--- config.mk ---
export PLATFORM = ihp-sg13g2
export DESIGN_NAME = tim_channel_flat
export DESIGN_NICKNAME = d
export VERILOG_FILES = /design/src/rtl/tim_channel_if.sv /design/src/rtl/tim_channel.sv /design/src/flat_wrapper.sv
export SDC_FILE = /design/constraint.sdc
export NUM_CORES = 1
export LEC_CHECK = 0
export BUFFER_PORTS_ARGS = -buffer_cell sg13g2_buf_4
export CAP_MARGIN = 20
export CORE_UTILIZATION = 53
export DETAILED_ROUTE_END_ITERATION = 10
export PLACE_DENSITY_LB_ADDON = 0.2
export SLEW_MARGIN = 20
export SYNTH_ARGS = -nofsm -noshare
export SYNTH_HDL_FRONTEND = slang
export SYNTH_SLANG_ARGS = --single-unit
--- constraint.sdc ---
create_clock -name clk -period 1.2 [get_ports clk]
set_clock_uncertainty 0.05 [all_clocks]
set_input_delay 0.18 -clock clk [delete_from_list [all_inputs] [get_ports clk]]
set_output_delay 0.18 -clock clk [all_outputs]
set_load 0.02 [all_outputs]
--- src/rtl/tim_channel_if.sv ---
// Signal bundle between the timer core and one compare/PWM channel.
// There is no handshake: the channel samples every input on every clk edge.
interface tim_channel_if #(
  parameter int WIDTH = 16
);
  logic             en;
  logic [WIDTH-1:0] tim_cnt;
  logic [WIDTH-1:0] tim_ccr;
  logic             mode;
  logic             polarity;
  logic             pwm_out;
  logic             cc_flag;

  // Timer core side
  modport master (
    output en, tim_cnt, tim_ccr, mode, polarity,
    input  pwm_out, cc_flag
  );

  // Channel side
  modport slave (
    input  en, tim_cnt, tim_ccr, mode, polarity,
    output pwm_out, cc_flag
  );
endinterface

--- src/rtl/tim_channel.sv ---
// Single compare/PWM channel: registered PWM level plus a one-cycle compare-match pulse.
// Define TIM_CH_PRELOAD_EN to take the compare value from a shadow register updated at period start.
module tim_channel #(
  parameter int WIDTH = 16
) (
  input  logic         clk,
  input  logic         rst,
  tim_channel_if.slave bus
);
  logic [WIDTH-1:0] w_ccr_act;
  logic [WIDTH-1:0] r_cnt_prev;
  logic             r_en_d;
  logic             r_pwm;
  logic             r_cc;
  logic             w_raw;
  logic             w_match;

`ifdef TIM_CH_PRELOAD_EN
  logic [WIDTH-1:0] r_ccr_shadow;

  // CCR writes land only at count zero (or while disabled) so a period never sees a half-updated duty.
  always_ff @(posedge clk or posedge rst) begin
    if (rst) begin
      r_ccr_shadow <= '0;
    end else if ((bus.tim_cnt == '0) || !bus.en) begin
      r_ccr_shadow <= bus.tim_ccr;
    end
  end

  assign w_ccr_act = r_ccr_shadow;
`else
  assign w_ccr_act = bus.tim_ccr;
`endif

  assign w_raw = bus.mode ? (bus.tim_cnt >= w_ccr_act) : (bus.tim_cnt < w_ccr_act);

  // r_en_d gates the first enabled cycle, where r_cnt_prev still holds a stale count.
  assign w_match = bus.en && r_en_d && (bus.tim_cnt == w_ccr_act) &&
                   (bus.tim_cnt != r_cnt_prev);

  always_ff @(posedge clk or posedge rst) begin
    if (rst) begin
      r_cnt_prev <= '0;
      r_en_d     <= 1'b0;
      r_pwm      <= 1'b0;
      r_cc       <= 1'b0;
    end else begin
      r_en_d <= bus.en;
      if (bus.en) begin
        r_cnt_prev <= bus.tim_cnt;
      end
      r_pwm <= bus.en ? (w_raw ^ bus.polarity) : 1'b0;
      r_cc  <= w_match;
    end
  end

  assign bus.pwm_out = r_pwm;
  assign bus.cc_flag = r_cc;
endmodule

--- src/flat_wrapper.sv ---
// flat-port wrapper written by rule: the top's interface ports become plain ports
module tim_channel_flat 
#(
  parameter int WIDTH = 16
)
  (clk, rst, bus_en, bus_tim_cnt, bus_tim_ccr, bus_mode, bus_polarity, bus_pwm_out, bus_cc_flag);
  tim_channel_if #(.WIDTH(WIDTH)) bus_i ();
  input  logic clk;
  input  logic rst;
  input wire logic [$bits(bus_i.en)-1:0] bus_en;
  input wire logic [$bits(bus_i.tim_cnt)-1:0] bus_tim_cnt;
  input wire logic [$bits(bus_i.tim_ccr)-1:0] bus_tim_ccr;
  input wire logic [$bits(bus_i.mode)-1:0] bus_mode;
  input wire logic [$bits(bus_i.polarity)-1:0] bus_polarity;
  output wire logic [$bits(bus_i.pwm_out)-1:0] bus_pwm_out;
  output wire logic [$bits(bus_i.cc_flag)-1:0] bus_cc_flag;
  assign bus_i.en = bus_en;
  assign bus_i.tim_cnt = bus_tim_cnt;
  assign bus_i.tim_ccr = bus_tim_ccr;
  assign bus_i.mode = bus_mode;
  assign bus_i.polarity = bus_polarity;
  assign bus_pwm_out = bus_i.pwm_out;
  assign bus_cc_flag = bus_i.cc_flag;
  tim_channel #(.WIDTH(WIDTH)) u_core (.clk(clk), .rst(rst), .bus(bus_i));
endmodule
==> results of run 1 <==
## registers in the layout, summed over array words and instances, names as in the netlist
name	flops
u_core.r_cnt_prev	16
u_core.bus.cc_flag	1
u_core.bus.pwm_out	1
u_core.r_en_d	1
## layout by cell type (no fill, tap or decap)
cell,instances
buf_4,38
xnor2_1,23
dfrbpq_1,19
mux2_1,16
nand2b_1,15
inv_1,10
nand4_1,7
buf_2,6
o21ai_1,5
a21oi_1,5
nor2b_1,4
a221oi_1,4
xor2_1,3
nor2_1,3
nand2_1,3
buf_1,3
and4_1,2
nand3_1,2
nor3_1,2
nor4_1,2
mux2_2,1
and2_1,1
nor3_2,1
nor4_2,1
nor2b_2,1
a22oi_1,1
## path summary, 6_finish.rpt
path	startpoint	to	slack, ps	depth (start not counted)
worst max-delay path	bus_tim_ccr[5]	u_core.bus.pwm_out	190	7
worst min-delay path	bus_tim_cnt[11]	u_core.r_cnt_prev[11]	140	2
worst max register to register	u_core.r_cnt_prev[5]	u_core.bus.cc_flag	290	4
worst min register to register	u_core.r_en_d	u_core.bus.cc_flag	240	2
max in group asynchronous	rst	u_core.r_cnt_prev[5]	570	3
min in group asynchronous	rst	u_core.r_cnt_prev[11]	280	2
## layout make-up
class                      instances  area share, %
clock inverter                     1          0.188
sequential                        19           32.1
multi-input combinational        102           44.4
clock buffer                       5           1.56
timing repair buffer              42           20.1
inverter                           9           1.69
## critical path: cells and delay by family
family | cells | cell delay, ps
multiplexers | 1 | 190
AO/OA/AOI/OAI | 3 | 390
buffers and inverters | 1 | 70
AND/OR/NAND/NOR | 2 | 210
## kinds of logic (layout without fill, tap and decap cells)
logic type	count (synthesis)	after routing	share of synthesized area, %
buffers and inverters	11	57	2.78
AO/OA/AOI/OAI	15	15	7.00
AND/OR/NAND/NOR	44	44	19.3
XOR/XNOR	26	26	16.5
flip-flops	19	19	40.8
multiplexers	17	17	13.6
## per-stage QoR
step / worst slack, ps / instance area, sq um / cells
floorplan: 186 / 2280 / 132
global placement: 25.6 / 2850 / 172
detailed placement: 5.35 / 2850 / 172
CTS: 205 / 2900 / 178
global route: 126 / 2900 / 178
finish: 189 / 2900 / 178
## power by group through the flow
| stage | combinational, mW | clock (mW) | sequential (mW) |
|---|---|---|---|
| 2_1_floorplan | 0.153 | 0 | 0.934 |
| 3_3_place_gp | 0.268 | 0 | 0.936 |
| 3_5_place_dp | 0.276 | 0 | 0.938 |
| 4_1_cts | 0.278 | 0.231 | 0.926 |
| 5_1_grt | 0.304 | 0.256 | 0.928 |
| 6_report | 0.277 | 0.223 | 0.926 |
## Yosys cell counts (all sizes together)
cell	instances	area [sq um]
nor3	3	34.5
inv	9	49.0
nand2b	15	136
nor2	3	21.8
nand4	7	76.2
nor2b	5	49.0
a221oi	4	58.1
xor2	3	43.5
a21oi	5	45.4
xnor2	23	334
nand3	2	18.1
nor4	3	43.5
buf	2	14.5
a22oi	1	10.8
and4	2	29.0
mux2	17	310
and2	1	9.07
dfrbpq	19	931
o21ai	5	45.4
nand2	3	21.8
## layer usage
| layer | GRT usage, % | wire [um] | part of all wire (%) | up-vias |
|---|---|---|---|---|
| Metal4 | 0.198 | 137 | 3.0 | 4 |
| Metal3 | 9.94 | 1850 | 40 | 33 |
| Metal1 | - | - | - | 572 |
| Metal5 | 0 | 4 | 0.087 | - |
| Metal2 | 18.9 | 2600 | 57 | 470 |
==> results.yml, run 1 <==
final_layout:
  drive_gt1_share_pct: 27.0
  multiInputGateArea_sq_mm: 0.00129
  diodes: 0
  syn_to_final_growth_pct: 27.1
  seq_area_sq_um: 931
  utilization_pct: 73.4
  fillCellCount: 180
  final_nets: 216
pwr:
  clockPowerShare_pct: 15.7
  p_leak_nw: 87.0
  power_density_mw_per_mm2: 492
  p_int_mw: 1.15
  seq_power_share_pct: 64.9
  ir_drop_mv: 10.4
  power_frac_comb_pct: 19.4
  power.switching_uw: 274
  switching_share_pct: 19.2
  power_mw: 1.43
worst_setup_path:
  cp_common_cell: "a221oi_1"
  worstPathArrival_ps: 1040
  crit_chain: "buf_4, nor2b_1, o21ai_1, a221oi_1, nor3_1, a221oi_1, mux2_1"
  path_max_fanout: 2
  crit_required_ps: 1230
  crit_type: "primary input to register"
  critPathLaunchType: "primary input"
  max_stage_delay_ps: 190
  endpoint_kind: "register"
  slowest_stage: "mux2_1"
grt:
  grt_pass1_vias: 1214
  antenna_found_initial: 0
  grt_pass1_wl_um: 7480
  grt_usage_pct: 6.96
  grt.overflow.total: 0
  grt_max_degree: 9
clock_network:
  post_cts_resized: 0
  cts_buffers: 5
  clockBufferDepth: 2
  htree_levels: 2
  clk_latency_ps: 190
  cts_setup_buffers: 0
  cts_tree: "done"
  hold_buffers: 0
  clock_sinks: 19
  cts_root_buffer: "buf_2"
  path_clk_slew_ps: 60
timing:
  finalHoldViolations: 0
  fmax_mhz: 989
  drv_fanout: 0
  tightest_slew_ps: 215
  post-route-period-util_pct: 84.2
  maxSlewViolCount: 0
  final.setup.tns_ps: 0
  rsz0062_at_grt: "no"
  setup_violations: 0
  relSlewSlack_pct: 91.4
  worst_hold_slack_ps: 141
  fin_crit_ps: 1010
yosys:
  ys_warn_count: 1
  avgSynthCellArea_sq_um: 17.3
  syn_area_sq_mm: 0.00228
  synth_nets: 169
  synth_seq_area_share_pct: 40.8
  synth_seq_cells: 19
  synth.distinct_cells: 24
  synth_cells: 132
detailed_routing:
  wirelength_um: 4590
  wl_per_cell_um: 25.8
  viasPerCell: 6.06
  firstDrtPassIters: 4
  vias: 1079
  drc: 0
  drt-initial-drc-count: 53
  ant_nets: 0
die:
  dieArea_sq_mm: 0.0101
  core_sq_mm: 0.00395
  fp-row-count: 16
  die_w_um: 101
  die_h_um: 101
  start_util_pct: 57.8
  tap_cells: 0
  ios: 39
run_status:
  status: "finished clean"
job:
  maxCapViolations: 0
place:
  io_buffers: 38
  hpwlAfterDp_um: 3880
  gp_routability_congestion: 0.491
min_path:
  worstHoldPathType: "primary input to register"
Note: power is estimated with default switching activity, not from simulation.
==> run 2: changes to the inputs <==
CORE_UTILIZATION = 48   (was 53)
clock period = 0.87 ns   (was 1.2 ns; I/O delays follow)
==> run 2 against run 1 <==
Against the previous run: the flow now finishes with violations (setup timing); wire length rose by 4.6%; final cell count rose by 20%; sequential cell count did not move; die area rose by 6.7%; largest cell class unchanged; highest routed layer is now Metal4.
==> results.yml, run 2 (synthesis results as in run 1) <==
timing:
  tightest_slew_ps: 172
  setup_slack_ps: -93.1
  maxSlewViolCount: 0
  finalHoldViolations: 0
  rsz0062_at_grt: "yes"
  drv_fanout: 0
  setup_violations: 2
  relSlewSlack_pct: 93.1
  fmax_mhz: 1040
  final.setup.tns_ps: -116
  worst_hold_slack_ps: 99.6
  fin_crit_ps: 963
  post-route-period-util_pct: 111
run_status:
  violations: "setup timing"
  status: "complete, but fails checks"
pwr:
  switching_share_pct: 18.9
  p_int_mw: 1.64
  ir_drop_mv: 3.32
  p_leak_nw: 95.7
  clockPowerShare_pct: 14.8
  power.switching_uw: 381
  power_density_mw_per_mm2: 617
  seq_power_share_pct: 63.5
  power_frac_comb_pct: 21.6
place:
  gp_routability_congestion: 0.482
  io_buffers: 38
  place_inst: 207
  hpwlAfterDp_um: 4150
final_layout:
  top_register: "u_core.r_cnt_prev"
  drive_gt1_share_pct: 28.5
  final_cell_mix: "buf_4, buf_1, xnor2_1"
  final_nets: 252
  multiInputGateArea_sq_mm: 0.00131
  final_common_cell: "buf_4"
  seq_area_sq_um: 940
  syn_to_final_growth_pct: 43.7
  final_cells: 214
  diodes: 0
  largest_reg_flops: 16
  fillCellCount: 211
clock_network:
  htree_levels: 2
  cts_buffers: 5
  clockBufferDepth: 2
  clk_latency_ps: 180
  hold_buffers: 0
  cts_root_buffer: "buf_2"
  path_clk_slew_ps: 60
  cts_tree: "done"
  clock_sinks: 19
grt:
  grt_pass1_wl_um: 7980
  grt.overflow.total: 0
  antenna_found_initial: 0
  grt_pass1_vias: 1280
  grt_usage_pct: 6.71
  grt_max_degree: 9
die:
  fp-row-count: 17
  die_w_um: 104
  dieArea_sq_mm: 0.0108
  tap_cells: 0
  core_sq_mm: 0.00441
  start_util_pct: 51.7
  ios: 39
  die_h_um: 104
detailed_routing:
  drt-metal2-wl_um: 2880
  wl_metal3_um: 1840
  drc: 0
  ant_nets: 0
  vias: 1161
  viasPerCell: 5.43
  firstDrtPassIters: 4
  wirelength_um: 4800
  metal4WireLength_um: 84
  drt-initial-drc-count: 73
  wl_per_cell_um: 22.4
worst_setup_path:
  r2r-start: "u_core.r_cnt_prev[1]"
  crit_required_ps: 890
  worstRegToRegCells: 4
  timing.rr.end: "u_core.bus.cc_flag"
  crit_type: "primary input to register"
  endpoint_kind: "register"
  worstPathArrival_ps: 980
  path_max_fanout: 3
  critPathLaunchType: "primary input"
  reg2reg_slack_ps: 20
min_path:
  worstHoldPathType: "primary input to register"
  hold_depth: 3
  min_from: "bus_en"
  hold_end: "u_core.bus.cc_flag"
job:
  maxCapViolations: 0
[run 2: changes by cell type in the layout (fill, tap and decap cells not counted), sizes merged]
cell and change:
buf +36
[run 2: metal layers]
metal   vias up  share of wire [%]  GRT usage, %
Metal5        -                  0             0
Metal1      640                  -             -
Metal2      502                 60          18.7
Metal3       19                 38          9.39
Metal4        0                1.7             0
[run 2: worst max-delay path by stage]
stage	startpoint	endpoint	slack [ps]
after floorplan	bus_tim_ccr[0]	u_core.bus.pwm_out	-80
after global placement	bus_tim_ccr[0]	u_core.bus.pwm_out	-260
after detailed placement	bus_tim_ccr[0]	u_core.bus.pwm_out	-280
after CTS	bus_tim_ccr[0]	u_core.bus.pwm_out	-70
after global routing	bus_tim_ccr[13]	u_core.bus.pwm_out	-140
final	bus_tim_ccr[13]	u_core.bus.pwm_out	-90
[run 2: cell type report]
cell class	instances	area share, %
clock buffers	5	1.38
clock inverters	1	0.166
inverters	9	1.50
multi-input cells	102	40.0
flip-flops and latches	19	28.7
repair buffers	78	28.3
[run 2: through the flow]
step	cell area, sq um	power (mW)	worst slack (ps)	utilization [%]
2_1_floorplan	2280	1.50	-78.9	-
6_report	3280	2.02	-93.1	74.3
3_3_place_gp	3120	1.69	-257	70.8
3_5_place_dp	3120	1.71	-275	70.8
5_1_grt	3280	2.11	-144	74.3
4_1_cts	3210	2.02	-65.1	72.7
[run 2: power groups by stage]
stage / combinational (mW) / sequential, mW / clock [mW]
after detailed placement: 0.421 / 1.29 / 0
after global placement: 0.405 / 1.29 / 0
after global routing: 0.480 / 1.29 / 0.343
final: 0.437 / 1.28 / 0.300
after floorplan: 0.211 / 1.29 / 0
after CTS: 0.428 / 1.28 / 0.310
[run 2: worst max-delay path, cell delays in order]
cell and delay (ps):
buf_16 60, nand2b_2 110, and4_1 100, nand3_1 70, buf_1 90, inv_1 30
a221oi_1 190, mux2_1 200
[run 2: what timing repair did]
item | in CTS | in global routing
setup endpoints to repair | 2 | 2
setup buffers | 0 | 1
pin swaps | 5 | 8
gates resized for setup | 2 | 11
==> run 3: changes to the inputs <==
==> constraint.sdc (replaced) <==
create_clock -name clk -period 0.87 [get_ports clk]
set_clock_uncertainty 0.05 [all_clocks]
set_input_delay 0.174 -clock clk [delete_from_list [all_inputs] [get_ports clk]]
set_output_delay 0.174 -clock clk [all_outputs]
set_load 0.02 [all_outputs]
==> run 3 against run 2 <==
Against the previous run: the run still ends with setup timing unresolved; wire length up 11%; worst hold slack improved by 28 ps; die area unchanged; non-clock buffer count fell by 2; critical path type unchanged; largest power group unchanged.
==> results.yml, run 3 (synthesis results as in run 1) <==
final_layout:
  largest_reg_flops: 16
  syn_to_final_growth_pct: 50.4
  final_nets: 250
  final_area_sq_mm: 0.00343
  diodes: 0
  final_common_cell: "buf_1"
  final_cell_mix: "buf_1, buf_4, xnor2_1"
  top_register: "u_core.r_cnt_prev"
  fillCellCount: 179
  utilization_pct: 77.8
  drive_gt1_share_pct: 27.4
place:
  io_buffers: 38
  gp_routability_congestion: 0.487
  hpwlAfterDp_um: 4240
  place_area_sq_mm: 0.00312
  post-place-ws_ps: -303
min_path:
  min_from: "bus_en"
  hold_end: "u_core.bus.cc_flag"
  worstHoldPathType: "primary input to register"
  hold_depth: 3
detailed_routing:
  viasPerCell: 5.74
  vias: 1217
  firstDrtPassIters: 5
  drt-initial-drc-count: 79
  wirelength_um: 5330
  ant_nets: 0
  wl_per_cell_um: 25.1
  drc: 0
timing:
  setup_slack_ps: -115
  finalHoldViolations: 0
  fmax_mhz: 1020
  setup_violations: 2
  rsz0062_at_grt: "yes"
  fin_crit_ps: 985
  maxSlewViolCount: 0
  worst_hold_slack_ps: 127
  post-route-period-util_pct: 113
  drv_fanout: 0
  tightest_slew_ps: 184
  relSlewSlack_pct: 92.7
grt:
  grt_max_degree: 9
  grt_pass1_wl_um: 8060
  grt_usage_pct: 6.76
  grt.overflow.total: 0
  grt_pass1_vias: 1266
  antenna_found_initial: 0
clock_network:
  htree_levels: 2
  clockBufferDepth: 2
  hold_buffers: 0
  cts_tree: "done"
  cts_buffers: 5
  cts_root_buffer: "buf_2"
  path_clk_slew_ps: 70
  clk_latency_ps: 200
  clock_sinks: 19
die:
  core_sq_mm: 0.00441
  start_util_pct: 51.7
  dieArea_sq_mm: 0.0108
  die_h_um: 104
  ios: 39
  die_w_um: 104
  fp-row-count: 17
  tap_cells: 0
worst_setup_path:
  max_stage_delay_ps: 190
  worstRegToRegCells: 4
  crit_required_ps: 920
  cp_common_cell: "o21ai_1"
  crit_chain: "buf_16, nand2b_2, and4_1, buf_1, o21ai_1, o21ai_1, a221oi_1, mux2_1"
  r2r-start: "u_core.r_cnt_prev[12]"
  critPathLaunchType: "primary input"
  crit_type: "primary input to register"
  reg2reg_slack_ps: -20
  worstPathArrival_ps: 1030
  slowest_stage: "mux2_1"
  path_max_fanout: 3
  endpoint_kind: "register"
  timing.rr.end: "u_core.bus.cc_flag"
pwr:
  ir_drop_mv: 1.90
  power_mw: 2.08
  p_leak_nw: 95.3
  power_density_mw_per_mm2: 607
run_status:
  status: "complete, but fails checks"
  violations: "setup timing"
job:
  maxCapViolations: 0
run 3: metal layers:
metal / share of wire [%] / vias to the layer above / global-route usage (%) / routed length (um)
Metal1: - / 638 / - / -
Metal2: 61 / 543 / 19.4 / 3240
Metal3: 37 / 36 / 8.99 / 1950
Metal4: 2.6 / 0 / 0 / 141
Metal5: 0 / - / 0 / 0
run 3: cell type report:
class                   instances  area, sq um  share of cell area, %
multi-input cells             102         1310                   38.2
repair buffers                 76         1090                   31.7
flip-flops and latches         19          931                   27.1
inverters                       9         49.0                   1.43
clock buffers                   5         45.4                   1.32
clock inverters                 1         5.44                  0.159
run 3: repair_timing:
action / in CTS / in global routing
setup endpoints to repair: 2 / 2
pin swaps: 5 / 12
gates resized for setup: 5 / 16
setup buffers: 0 / 4
endpoints found under the hold margin: 0 / 0
gates cloned: 0 / 0
run 3: critical path: cells and delay by family:
| family | cells | cell delay, ps |
|---|---|---|
| multiplexers | 1 | 190 |
| AO/OA/AOI/OAI | 3 | 320 |
| buffers and inverters | 2 | 130 |
| AND/OR/NAND/NOR | 2 | 220 |
run 3: how the worst max path moves through the flow:
stage	start	endpoint
floorplan	bus_tim_ccr[0]	u_core.bus.pwm_out
global placement	bus_tim_ccr[0]	u_core.bus.pwm_out
detailed placement	bus_tim_ccr[12]	u_core.bus.pwm_out
CTS	bus_tim_ccr[13]	u_core.bus.pwm_out
global route	bus_tim_ccr[12]	u_core.bus.pwm_out
finish	bus_tim_ccr[12]	u_core.bus.pwm_out
run 3: power by group:
part / internal, mW / switching [mW] / total (mW)
clock network: 0.118 / 0.203 / 0.321
registers: 1.24 / 0.0324 / 1.28
logic: 0.308 / 0.176 / 0.485
total: 1.67 / 0.411 / 2.08
run 3: metrics by stage:
step	cells	TNS [ps]
2_1_floorplan	132	-166
3_3_place_gp	202	-446
3_5_place_dp	202	-530
4_1_cts	208	-86.3
5_1_grt	212	-241
6_report	212	-139
